==> src/rtl/sobel_window_gen.sv <==
// Raster-to-window front end for the Sobel stage.
// Two line buffers plus shift regs give interior 3x3 windows.
module sobel_window_gen #(
    parameter int IMG_WIDTH  = 64,
    parameter int IMG_HEIGHT = 64,
    parameter int COL_W      = $clog2(IMG_WIDTH),
    parameter int ROW_W      = $clog2(IMG_HEIGHT)
) (
    input  logic             clk,
    input  logic             reset,
    input  logic [7:0]       pix_in,
    input  logic             pix_sof,
    input  logic             pix_valid,
    output logic             pix_ready,
    output logic [7:0]       p00,
    output logic [7:0]       p01,
    output logic [7:0]       p02,
    output logic [7:0]       p10,
    output logic [7:0]       p11,
    output logic [7:0]       p12,
    output logic [7:0]       p20,
    output logic [7:0]       p21,
    output logic [7:0]       p22,
    output logic [COL_W-1:0] win_x,
    output logic [ROW_W-1:0] win_y,
    output logic             win_valid,
    input  logic             win_ready,
    output logic             frame_done,
    output logic             sof_err
);

    typedef enum logic [1:0] {
        IDLE,
        ACTIVE,
        DONE
    } state_t;

    localparam logic [COL_W-1:0] C_LAST = COL_W'(IMG_WIDTH - 1);
    localparam logic [ROW_W-1:0] R_LAST = ROW_W'(IMG_HEIGHT - 1);
    localparam logic [COL_W-1:0] C_ONE  = COL_W'(1);
    localparam logic [COL_W-1:0] C_TWO  = COL_W'(2);
    localparam logic [ROW_W-1:0] R_ONE  = ROW_W'(1);
    localparam logic [ROW_W-1:0] R_TWO  = ROW_W'(2);

    state_t           state;
    state_t           state_nx;
    logic [COL_W-1:0] col;
    logic [ROW_W-1:0] row;
    logic [COL_W-1:0] cur_c;
    logic [ROW_W-1:0] cur_r;
    logic [7:0]       lb0 [IMG_WIDTH];
    logic [7:0]       lb1 [IMG_WIDTH];
    logic [7:0]       top;
    logic [7:0]       mid;
    logic [7:0]       ta, tb, ma, mb, ba, bb;
    logic             accept;
    logic             take;
    logic             gate;
    logic             col_last;
    logic             row_last;

    assign pix_ready = !reset && (!win_valid || win_ready);
    assign accept    = pix_valid && pix_ready;
    assign take      = accept && (pix_sof || state == ACTIVE);
    assign cur_c     = pix_sof ? '0 : col;
    assign cur_r     = pix_sof ? '0 : row;
    assign top       = lb1[cur_c];
    assign mid       = lb0[cur_c];
    assign col_last  = cur_c == C_LAST;
    assign row_last  = cur_r == R_LAST;
    assign gate      = cur_r >= R_TWO && cur_c >= C_TWO;

    // Frame state register.
    always_ff @(posedge clk or posedge reset) begin
        if (reset) state <= IDLE;
        else       state <= state_nx;
    end

    // Frame sequencing; DONE treats new pixels like IDLE.
    always_comb begin
        state_nx   = state;
        frame_done = 1'b0;
        unique case (state)
            IDLE:   if (take) state_nx = ACTIVE;
            ACTIVE: begin
                if (take && col_last && row_last)
                    state_nx = DONE;
            end
            DONE: begin
                frame_done = 1'b1;
                state_nx   = take ? ACTIVE : IDLE;
            end
            default: state_nx = IDLE;
        endcase
    end

    // Raster position of the next expected pixel.
    always_ff @(posedge clk or posedge reset) begin
        if (reset) begin
            col <= '0;
            row <= '0;
        end else if (take) begin
            if (col_last) begin
                col <= '0;
                row <= row_last ? '0 : cur_r + R_ONE;
            end else begin
                col <= cur_c + C_ONE;
                row <= cur_r;
            end
        end
    end

    // Line buffers: new pixel in lb0, old lb0 cascades to lb1.
    always_ff @(posedge clk) begin
        if (take) begin
            lb0[cur_c] <= pix_in;
            lb1[cur_c] <= mid;
        end
    end

    // Two previous columns per row; flushed at row start.
    always_ff @(posedge clk or posedge reset) begin
        if (reset) begin
            {ta, tb, ma, mb, ba, bb} <= '0;
        end else if (take) begin
            if (cur_c == '0) begin
                {ta, ma, ba} <= '0;
            end else begin
                ta <= tb;
                ma <= mb;
                ba <= bb;
            end
            tb <= top;
            mb <= mid;
            bb <= pix_in;
        end
    end

    // Window output register with hold under backpressure.
    always_ff @(posedge clk or posedge reset) begin
        if (reset) begin
            {p00, p01, p02} <= '0;
            {p10, p11, p12} <= '0;
            {p20, p21, p22} <= '0;
            win_x     <= '0;
            win_y     <= '0;
            win_valid <= 1'b0;
        end else if (take && gate) begin
            {p00, p01, p02} <= {ta, tb, top};
            {p10, p11, p12} <= {ma, mb, mid};
            {p20, p21, p22} <= {ba, bb, pix_in};
            win_x     <= cur_c - C_ONE;
            win_y     <= cur_r - R_ONE;
            win_valid <= 1'b1;
        end else if (win_ready) begin
            win_valid <= 1'b0;
        end
    end

    // Resync pulse for a start-of-frame inside a frame.
    always_ff @(posedge clk or posedge reset) begin
        if (reset) sof_err <= 1'b0;
        else       sof_err <= take && pix_sof && state == ACTIVE;
    end

endmodule

==> config.mk <==
export PLATFORM = asap7
export DESIGN_NAME = sobel_window_gen
export DESIGN_NICKNAME = d
export VERILOG_FILES = /design/src/rtl/sobel_window_gen.sv
export SDC_FILE = /design/constraint.sdc
export NUM_CORES = 1
export LEC_CHECK = 0
export BUFFER_PORTS_ARGS = -buffer_cell BUFx4_ASAP7_75t_R
export CAP_MARGIN = 20
export CORE_ASPECT_RATIO = 2
export CORE_MARGIN = 0.5
export CORE_UTILIZATION = 65
export CORNER = WC
export CTS_BUF_LIST = BUFx16f_ASAP7_75t_R
export CTS_CLUSTER_DIAMETER = 40
export DETAILED_ROUTE_END_ITERATION = 10
export GPL_ROUTABILITY_DRIVEN = 0
export HOLD_SLACK_MARGIN = 12.0
export PLACE_DENSITY = 0.84
export SYNTH_ARGS = -nofsm -noshare
export SYNTH_HDL_FRONTEND = slang
export SYNTH_SLANG_ARGS = --single-unit
==> constraint.sdc <==
# times in ps, capacitances in fF
create_clock -name clk -period 4380 [get_ports clk]
set_input_delay 657 -clock clk [delete_from_list [all_inputs] [get_ports clk]]
set_output_delay 657 -clock clk [all_outputs]
set_load 2 [all_outputs]
==> qor.txt, run 1 <==
Combinational power share = 0.329
TritonCTS clock tree = built
Worst path cell trace = BUFx5 > NOR2x2 > AND2x2 > BUFx6f > AO221x1 > OA33x2 > AO221x1 > NAND2x2 > BUFx2 > OA21x2
Max Slew Vio Count = 0
# port buffers = 100
Sw frac = 0.327
Setup TNS = 0 ps
Most common cell in the synthesized netlist = OA21x2
Overall Power = 0.747 mW
Die span in y = 50.7 um
Number of max-cap violations = 0
Layout cell share with drive strength beyond 1 = 0.355
Crit-path max cell delay = 146 ps
Most common flop cell mapped by yosys = DFFHQNx1
Hold Crit Depth = 1
CTS max path bufs = 3
Worst-path maximum fanout = 53
Yosys reg bits = 1172
Detailed Place HPWL = 13700 um
Post-Route WL = 20500 um
Skew final = 18.2 ps
Die width = 25.8 um
Startpoint types = input port
P_leak = 10600 nW
Top cell type's share of synthesized area = 0.373
Unique masters post-synth = 47
Mapped Area = 801 um^2
DRT Pass-1 Iters = 5
Die Area = 0.00131 mm^2
Antenna cells = 0
Sequential area share after synthesis = 0.443
CP Data Required Time = 4465 ps
# DRC = 0
Warnings from Yosys = 1
CORE AREA = 0.00122 mm^2
Clock share of power = 0.221
Synth top cells by count = 1117 x OA21x2, 1101 x NAND2x1, 1024 x DFFHQNx1
CTS Hold Bufs = 0
Setup CP Type = input port to flop
Slew HR = 0.107
Final-stage net count = 5812
Grt ovf = 0
Net Switching = 0.244 mW
Clock transition at path regs = 25 ps
Postcts setup bufs = 0
Num CTS Buffers = 53
Fill count = 5990
Cells after Synth = 5929
Routed Antenna Nets = 0
Most common cell type on the critical path = AO221x1
Pre-CTS setup slack = 2746 ps
Total number of vias = 55035
Number of global-route vias before repair = 48245
Syn avg cell area = 0.135 um^2
Sequential fraction of design power = 0.451
Average via count per standard cell = 8.86
Synth async-reset ratio = 0.126
Worst hold path type = flop to flop
Status = finished clean
Slowest-stage cell, CP = BUFx2
Pwr dens = 914 mW/mm^2
Global-route wire length before repair = 29500 um
Area delta synth->final = 2.07%
Pint = 0.492 mW
Initial detailed-routing violation count = 1471
Cts repair resizes = 0
Total track usage = 0.184
Clk root buf = BUFx16f
CP arrival = 1677 ps
I/O Pins = 101
Post-route worst setup slack = 2788 ps
Worst-Skew Late Latency = 130 ps
Post-DR wirelength/cell = 3.30 um
Top flop regs = lb0 x512, lb1 x512
Starting Density = 0.654
Final Cycle Share = 0.363
Reg2Reg Depth = 12
Final Hold Fails = 0
Final setup violation count = 0
Largest net degree at the start of global routing = 89
FMAX = 628 MHz
H-Tree Depth = 2
Row cnt = 183
Endpoint type of the worst setup path = flop
Synth area leaders = DFFHQNx1 37%, OA21x2 14%, NAND2x1 12%
Cell taking the most area after synthesis = DFFHQNx1
Worst VDD drop = 0.500 mV
Min Tclk post-route = 1592 ps
CTS sink cnt = 1172
Worst slew pin tran = 286 ps
Unrepaired setup endpoints after global routing = no
-- logic make-up (layout without fill, tap and decap cells) --
group | count (synthesis) | after routing | synth area share
buffers and inverters | 845 | 613 | 0.0715
and+or+nand+nor | 1869 | 1869 | 0.206
DFF | 1172 | 1172 | 0.443
other | 1 | 148 | 0.0000546
xor gates and xnor gates | 10 | 10 | 0.00200
AOI/OAI and AO/OA | 2032 | 2032 | 0.278
-- metrics by stage --
| step | hold WS, ps | utilization | area, um^2 | instances |
|---|---|---|---|---|
| 2_1_floorplan | 74.7 | - | 808 | 6076 |
| 6_report | 79.3 | 0.668 | 818 | 6210 |
| 3_3_place_gp | 77.1 | 0.649 | 795 | 6110 |
| 4_1_cts | 78.9 | 0.668 | 818 | 6210 |
| 5_1_grt | 80.6 | 0.668 | 818 | 6210 |
| 3_5_place_dp | 78.6 | 0.649 | 795 | 6110 |
-- layout make-up --
class	instances	area (um^2)	area share
clock inverters	39	3.02	0.00369
multi-input cells	3911	389	0.476
flip-flops and latches	1172	355	0.434
clock buffers	61	19.6	0.0239
well taps	366	10.7	0.0130
inverters	263	11.7	0.0143
repair buffers	250	22.5	0.0275
tie cells	148	6.47	0.00792
-- critical path: cells and delay by family --
kind / cells / cell delay, ps
AO/OA/AOI/OAI: 4 / 281
buffers and inverters: 3 / 291
AND/OR/NAND/NOR: 3 / 312
-- cells in the final DEF (no fill, tap or decap), types with 18 or more instances in the layout --
cell	n
OR3x1	182
AO211x2	32
AO221x1	36
OR4x1	36
OA211x2	151
AO21x1	396
AND2x2	248
BUFx3	19
DFFASRHQNx1	148
OAI21x1	63
OA21x2	1117
AO32x1	25
AOI21x1	27
BUFx2	110
AND3x1	77
NOR2x1	145
BUFx4	99
NAND2x1	1101
OA222x2	32
INVx1	262
DFFHQNx1	1024
BUFx5	18
BUFx16f	61
TIEHIx1	148
OAI22x1	45
OA22x2	26
OR2x2	49
-- routing by layer --
metal / GRT usage / up-vias / part of all wire / wire length, um
M3: 0.425 / 4214 / 0.54 / 11100
M4: 0.0309 / 546 / 0.11 / 2300
M7: 0.00101 / - / 0.00063 / 13
M2: 0.354 / 30633 / 0.28 / 5660
M5: 0.0773 / 12 / 0.067 / 1370
M6: 0.0000480 / 4 / 0.00049 / 10
M1: - / 19626 / - / -
-- path summary, 6_finish.rpt --
| path | start | endpoint | slack (ps) |
|---|---|---|---|
| max | pix_sof | p12[5]$_DFFE_PP0P_ | 2788 |
| min | lb0[12][6]$_DFFE_PP_ | lb0[12][6]$_DFFE_PP_ | 79 |
| max reg2reg | col[0]$_DFFE_PP0P_ | mb[4]$_DFFE_PP0P_ | 3125 |
| min reg2reg | lb0[12][6]$_DFFE_PP_ | lb0[12][6]$_DFFE_PP_ | 79 |
| max in group asynchronous | reset | p12[3]$_DFFE_PP0P_ | 3508 |
| min in group asynchronous | reset | p20[4]$_DFFE_PP0P_ | 559 |
-- power groups by stage --
stage	registers, mW	clock network [mW]	logic, mW
after detailed placement	0.345	0	0.241
after floorplan	0.342	0	0.201
after global placement	0.345	0	0.239
after CTS	0.337	0.164	0.242
after global routing	0.339	0.170	0.252
final	0.337	0.165	0.246
Note: power is estimated with default switching activity, not from simulation.
==> run 2: changes to the inputs <==
--- a/config.mk
+++ b/config.mk
@@ -9,14 +9,14 @@
 export CAP_MARGIN = 20
 export CORE_ASPECT_RATIO = 2
 export CORE_MARGIN = 0.5
-export CORE_UTILIZATION = 65
+export CORE_UTILIZATION = 57
 export CORNER = WC
 export CTS_BUF_LIST = BUFx16f_ASAP7_75t_R
 export CTS_CLUSTER_DIAMETER = 40
 export DETAILED_ROUTE_END_ITERATION = 10
 export GPL_ROUTABILITY_DRIVEN = 0
 export HOLD_SLACK_MARGIN = 12.0
-export PLACE_DENSITY = 0.84
+export PLACE_DENSITY = 0.79
 export SYNTH_ARGS = -nofsm -noshare
 export SYNTH_HDL_FRONTEND = slang
 export SYNTH_SLANG_ARGS = --single-unit
==> constraint.sdc (replaced) <==
# times in ps, capacitances in fF
create_clock -name clk -period 1309 [get_ports clk]
set_input_delay 196.35 -clock clk [delete_from_list [all_inputs] [get_ports clk]]
set_output_delay 196.35 -clock clk [all_outputs]
set_load 2 [all_outputs]
==> run 2 against run 1 <==
Clock skew decreased by 0.91 ps. Largest power group unchanged. Die area rose by 14%. Critical endpoint is now p12[2]$_DFFE_PP0P_. Largest cell class unchanged. Worst hold slack lost 1.3 ps. Worst setup slack got worse by 2500 ps. Critical path type is now flop to flop. Routed wire length shrank 1.3%.
==> qor.txt, run 2 (same netlist as run 1, synthesis figures left out) <==
Total number of vias = 55411 (+0.68%)
Most common cell after layout, fill and taps aside = OA21x2
Fill count = 6699 (+12%)
Layout cell share with drive strength beyond 1 = 0.356 (+0.00131)
Die span in y = 54.0 um (+6.7%)
Post-DR wirelength/cell = 3.18 um (-3.6%)
Worst-Skew Late Latency = 129 ps (about the same)
Crit-path max cell delay = 174 ps (+28 ps)
Grt ovf = 0 (unchanged)
Final-stage net count = 5839 (+0.46%)
P_leak = 10700 nW (+0.64%)
Clock transition at path regs = 24 ps (about the same)
Hold_ws = 78.1 ps (-1.26 ps)
Placed inst area = 802 um^2 (+0.85%)
CTS max path bufs = 3 (unchanged)
Status = finished clean
Largest net degree at the start of global routing = 95 (+6.7%)
Global-route wire length before repair = 29300 um (-0.92%)
Postcts setup bufs = 0 (unchanged)
Setup TNS = 0 ps (unchanged)
# DRC = 0 (unchanged)
Worst slew pin tran = 292 ps (+6.32 ps)
Skew final = 17.3 ps (-0.915 ps)
Worst hold path type = flop to flop
Pre-CTS setup slack = 279 ps (-2467 ps)
Worst-path maximum fanout = 43 (-19%)
Design area = 825 um^2 (+0.83%)
Starting Density = 0.572 (-0.0820)
Detail Route M3 WL = 10000 um (-10%)
Hold Crit Depth = 1 (unchanged)
Die width = 27.5 um (+6.5%)
Worst VDD drop = 2.07 mV (+310%)
Final setup violation count = 0 (unchanged)
Final Cycle Share = 0.745
CTS Hold Bufs = 0 (unchanged)
Initial detailed-routing violation count = 1269 (-14%)
Total track usage = 0.158 (-0.0255)
DRT Pass-1 Iters = 5 (unchanged)
Clk root buf = BUFx16f
Worst r2r src = col[2]$_DFFE_PP0P_
Number of max-cap violations = 0 (unchanged)
Pwr dens = 3020 mW/mm^2 (+230%)
DRT M2 WL = 6460 um (+14%)
CTS sink cnt = 1172 (unchanged)
H-Tree Depth = 2 (unchanged)
Detailed Place HPWL = 12800 um (-7.0%)
Min-Delay Startpoint = lb0[49][3]$_DFFE_PP_
WL M4 = 2840 um (+23%)
Min Tclk post-route = 975 ps
Worst path cell trace = BUFx6f > OR2x2 > BUFx3 > OR4x1 > OA211x2 > AO21x1 > AND4x1 > NAND2x2 > BUFx2 > OA21x2
Startpoint types = flop
Reg2Reg Depth = 10 (-2)
Post-Route WL = 20200 um (-1.3%)
Top flop regs = lb0 x512, lb1 x512
I/O Pins = 101 (unchanged)
Reg-to-reg endpoint = p12[2]$_DFFE_PP0P_
Worst-case hold path end point = lb0[49][3]$_DFFE_PP_
Setup CP Type = flop to flop
CORE AREA = 0.00140 mm^2 (+14%)
Post-route worst setup slack = 334 ps (-2454 ps)
# port buffers = 100 (unchanged)
Unrepaired setup endpoints after global routing = no
TritonCTS clock tree = built
Most frequent cells in the layout = 1117 x OA21x2, 1101 x NAND2x1, 1024 x DFFHQNx1
Final Hold Fails = 0 (unchanged)
Cts repair resizes = 0 (unchanged)
Slew HR = 0.0877 (-0.0198)
Average via count per standard cell = 8.71 (-1.8%)
CP Data Required Time = 1403 ps (-3063 ps)
FMAX = 1030 MHz
Overall Power = 2.49 mW (+230%)
Endpoint type of the worst setup path = flop
Die Area = 0.00149 mm^2 (+14%)
Antenna cells = 0 (unchanged)
Number of global-route vias before repair = 48274 (+0.060%)
Row cnt = 196 (+7.1%)
Area delta synth->final = 2.91%
Num CTS Buffers = 56 (+5.7%)
Max Slew Vio Count = 0 (unchanged)
Slowest-stage cell, CP = DFFASRHQNx1
CP arrival = 1068 ps (-609 ps)
Routed Antenna Nets = 0 (unchanged)
Flop-to-flop setup slack = 334 ps (-2791 ps)
[run 2: cell types whose count changed in the layout (fill, tap and decap cells not counted), sizes merged]
cell	previous run	this run
BUF	311	335
CKINVDC	0	1
INV	302	306
[run 2: critical path, delay by kind of cell, from the launching register on]
family | cells | cell delay [ps]
simple gates | 4 | 288
compound gates | 3 | 162
buf+inv | 3 | 289
flops | 1 | 174
[run 2: layer usage]
metal	vias up	share of wire	GRT usage
M2	30644	0.32	0.360
M4	495	0.14	0.0365
M3	4572	0.50	0.330
M6	4	0.00040	0
M5	14	0.045	0.0454
M7	-	0.000099	0
M1	19682	-	-
[run 2: how the worst max path moves through the flow]
stage / start / endpoint / slack (ps)
after floorplan: reset / lb0[48][4]$_DFFE_PP_ / 243
after global routing: col[1]$_DFFE_PP0P_ / lb1[18][6]$_DFFE_PP_ / 329
after global placement: pix_sof / mb[6]$_DFFE_PP0P_ / 287
after detailed placement: pix_sof / mb[6]$_DFFE_PP0P_ / 279
final: col[2]$_DFFE_PP0P_ / p12[2]$_DFFE_PP0P_ / 334
after CTS: col[2]$_DFFE_PP0P_ / p12[2]$_DFFE_PP0P_ / 354
[run 2: cell type report]
class / count / area (um^2) / share of cell area
clock buffers: 61 / 19.6 / 0.0237
repair buffers: 274 / 25.5 / 0.0310
well taps: 491 / 14.3 / 0.0174
inverters: 263 / 11.7 / 0.0142
flip-flops and latches: 1172 / 355 / 0.430
multi-input cells: 3911 / 389 / 0.472
clock inverters: 44 / 3.05 / 0.00370
tie cells: 148 / 6.47 / 0.00785
[run 2: power breakdown]
part	switching, mW	leakage [nW]	internal [mW]	total (mW)
Sequential	0.0832	3720	1.03	1.12
Clock	0.287	470	0.259	0.546
Combinational	0.450	6470	0.362	0.819
Total	0.820	10700	1.66	2.49
[run 2: through the flow]
step                      utilization  std cells
after floorplan                     -       6076
after global placement          0.573       6259
after detailed placement        0.573       6259
after CTS                       0.589       6364
after global routing            0.589       6364
final                           0.589       6364
==> run 3: changes to the inputs <==
--- a/config.mk
+++ b/config.mk
@@ -9,14 +9,14 @@
 export CAP_MARGIN = 20
 export CORE_ASPECT_RATIO = 2
 export CORE_MARGIN = 0.5
-export CORE_UTILIZATION = 57
+export CORE_UTILIZATION = 63
 export CORNER = WC
 export CTS_BUF_LIST = BUFx16f_ASAP7_75t_R
 export CTS_CLUSTER_DIAMETER = 40
 export DETAILED_ROUTE_END_ITERATION = 10
 export GPL_ROUTABILITY_DRIVEN = 0
 export HOLD_SLACK_MARGIN = 12.0
-export PLACE_DENSITY = 0.79
+export PLACE_DENSITY = 0.82
 export SYNTH_ARGS = -nofsm -noshare
 export SYNTH_HDL_FRONTEND = slang
 export SYNTH_SLANG_ARGS = --single-unit
==> constraint.sdc (replaced) <==
# times in ps, capacitances in fF
create_clock -name clk -period 950 [get_ports clk]
set_input_delay 142.5 -clock clk [delete_from_list [all_inputs] [get_ports clk]]
set_output_delay 142.5 -clock clk [all_outputs]
set_load 2 [all_outputs]
==> run 3 against run 2 <==
Clock power is 30% higher. Via count hardly changed. Clock skew is 0.62 ps higher. Cell count is 0.20% higher. Global-route usage is 2.4 points higher. Register-to-register slack worse by 290 ps.
==> qor.txt, run 3 (same netlist as run 1, synthesis figures left out) <==
Row cnt = 186 (-5.1%)
Global-route wire length before repair = 29800 um (+2.0%)
FF+latch area = 355 um^2 (unchanged)
Pint = 2.25 mW (+36%)
Worst path cell trace = BUFx6f > AOI21x1 > BUFx3 > NOR2x1 > OR4x1 > AO33x2 > AO32x1 > OR3x1 > BUFx2 > OA21x2
Final Cycle Share = 0.952 (+0.207)
Sw frac = 0.334 (+0.00432)
CTS sink cnt = 1172 (unchanged)
Flop-to-flop setup slack = 46 ps (-288 ps)
Layout cell share with drive strength beyond 1 = 0.362 (+0.00532)
Initial detailed-routing violation count = 1309 (+3.2%)
Slowest-stage cell, CP = DFFASRHQNx1
FMAX = 1110 MHz (+7.8%)
Postcts setup bufs = 0 (unchanged)
Detailed Place HPWL = 14500 um (+13%)
Startpoint types = flop
Routed Antenna Nets = 0 (unchanged)
Num CTS Buffers = 52 (-7.1%)
Unrepaired setup endpoints after global routing = no
Pre-CTS setup slack = 83.9 ps (-195 ps)
Combinational power share = 0.337 (+0.008)
Setup CP Type = flop to flop
I/O Pins = 101 (unchanged)
Top flop regs = lb0 x512, lb1 x512
Skew final = 17.9 ps (+0.616 ps)
Final-stage net count = 5882 (+0.74%)
Worst slew pin tran = 276 ps (-16.1 ps)
Placed inst area = 806 um^2 (+0.45%)
Min Tclk post-route = 904 ps (-70.6 ps)
Die width = 26.2 um (-4.7%)
# DRC = 0 (unchanged)
Most common cell after layout, fill and taps aside = OA21x2
Clock transition at path regs = 33 ps (+8 ps)
CP Data Required Time = 1059 ps (-344 ps)
H-Tree Depth = 2 (unchanged)
Endpoint type of the worst setup path = flop
Sequential fraction of design power = 0.453 (+0.002)
Pwr dens = 4120 mW/mm^2 (+37%)
Design area = 826 um^2 (+0.17%)
Die Area = 0.00135 mm^2 (-9.3%)
Core Util, Final = 0.654 (+0.0647)
DRT Pass-1 Iters = 6 (+1)
Slew HR = 0.138 (+0.0504)
Fill count = 6328 (-5.5%)
Total track usage = 0.182 (+0.0238)
Largest net degree at the start of global routing = 70 (-26%)
Crit-path max cell delay = 156 ps (-17 ps)
Grt ovf = 0 (unchanged)
Placed Cells = 6281 (+0.35%)
Total number of vias = 55382 (-0.052%)
CTS max path bufs = 3 (unchanged)
Worst hold path type = input port to async pin
Hold_ws = 38.4 ps (-39.7 ps)
Area delta synth->final = 3.09%
Most frequent cells in the layout = 1117 x OA21x2, 1101 x NAND2x1, 1024 x DFFHQNx1
Worst VDD drop = 3.37 mV (+63%)
TritonCTS clock tree = built
Average via count per standard cell = 8.68 (-0.26%)
Starting Density = 0.634 (+0.0618)
Clk root buf = BUFx16f
Die span in y = 51.4 um (-4.8%)
Net Switching = 1.14 mW (+39%)
Final setup violation count = 0 (unchanged)
Worst-path maximum fanout = 32 (-26%)
Area of the multi-input gates = 389 um^2 (unchanged)
Buffer and inverter count on the worst path = 3 (unchanged)
CP arrival = 1013 ps (-56 ps)
Post-Route WL = 20900 um (+3.4%)
CORE AREA = 0.00126 mm^2 (-9.7%)
Post-route non-filler standard cell count = 6377 (+0.20%)
Overall Power = 3.40 mW (+37%)
Antenna cells = 0 (unchanged)
Post-DR wirelength/cell = 3.28 um (+3.2%)
Number of max-cap violations = 0 (unchanged)
Post-route worst setup slack = 45.9 ps (-288 ps)
CP delay by family, top = buffers and inverters
CTS Hold Bufs = 0 (unchanged)
Clock share of power = 0.209 (-0.011)
Final Hold Fails = 0 (unchanged)
Setup TNS = 0 ps (unchanged)
Number of global-route vias before repair = 48809 (+1.1%)
Status = finished clean
Worst-Skew Late Latency = 127 ps (-2 ps)
# port buffers = 100 (unchanged)
Max Slew Vio Count = 0 (unchanged)
P_leak = 10700 nW (+0.51%)
Cts repair resizes = 0 (unchanged)
[run 3: cell count changes in the layout (fill, tap and decap cells not counted), moves of 2 or more]
| cell | previous run | this run |
|---|---|---|
| INVx5 | 1 | 5 |
| BUFx2 | 108 | 124 |
| BUFx6f | 17 | 29 |
| BUFx16f | 61 | 55 |
| INVx4 | 1 | 3 |
| INVx8 | 2 | 0 |
| BUFx5 | 24 | 17 |
| BUFx3 | 26 | 52 |
| INVx1 | 273 | 266 |
[run 3: per-layer routing]
layer | track usage | vias up | wire, um
M1 | - | 19763 | -
M3 | 0.415 | 4119 | 11300
M7 | 0.00316 | - | 46
M4 | 0.0253 | 630 | 2160
M5 | 0.0951 | 16 | 1750
M2 | 0.343 | 30846 | 5640
M6 | 0.0000474 | 8 | 6
[run 3: worst paths after layout]
check / from / to / cells after the start
min in group clk: win_ready / win_valid$_DFFE_PP0P_ / 2
max in group asynchronous: reset / ma[5]$_DFFE_PP0P_ / 3
hold / removal: reset / p20[5]$_DFFE_PP0P_ / 2
hold reg to reg: lb0[12][6]$_DFFE_PP_ / lb0[12][6]$_DFFE_PP_ / 1
setup reg to reg: col[1]$_DFFE_PP0P_ / lb1[50][4]$_DFFE_PP_ / 10
setup / recovery: col[1]$_DFFE_PP0P_ / lb1[50][4]$_DFFE_PP_ / 10
[run 3: cell type report]
cell class,instances,area share
multi-input combinational,3911,0.471
sequential,1172,0.429
timing repair buffer,321,0.0362
clock buffer,55,0.0214
tap,466,0.0165
inverter,263,0.0142
tie,148,0.00784
clock inverter,41,0.00330
[run 3: power by group through the flow]
stage	clock, mW	combinational, mW	sequential (mW)
2_1_floorplan	0	0.904	1.56
3_3_place_gp	0	1.12	1.58
3_5_place_dp	0	1.13	1.58
4_1_cts	0.705	1.13	1.54
5_1_grt	0.735	1.18	1.55
6_report	0.712	1.15	1.54
[run 3: worst register-to-register path: stages, from the launching register on]
cell and delay [ps]:
DFFASRHQNx1 156, BUFx6f 73, AOI21x1 52, BUFx3 97
NOR2x1 41, OR4x1 90, AO33x2 92, AO32x1 54
OR3x1 58, BUFx2 90, OA21x2 83
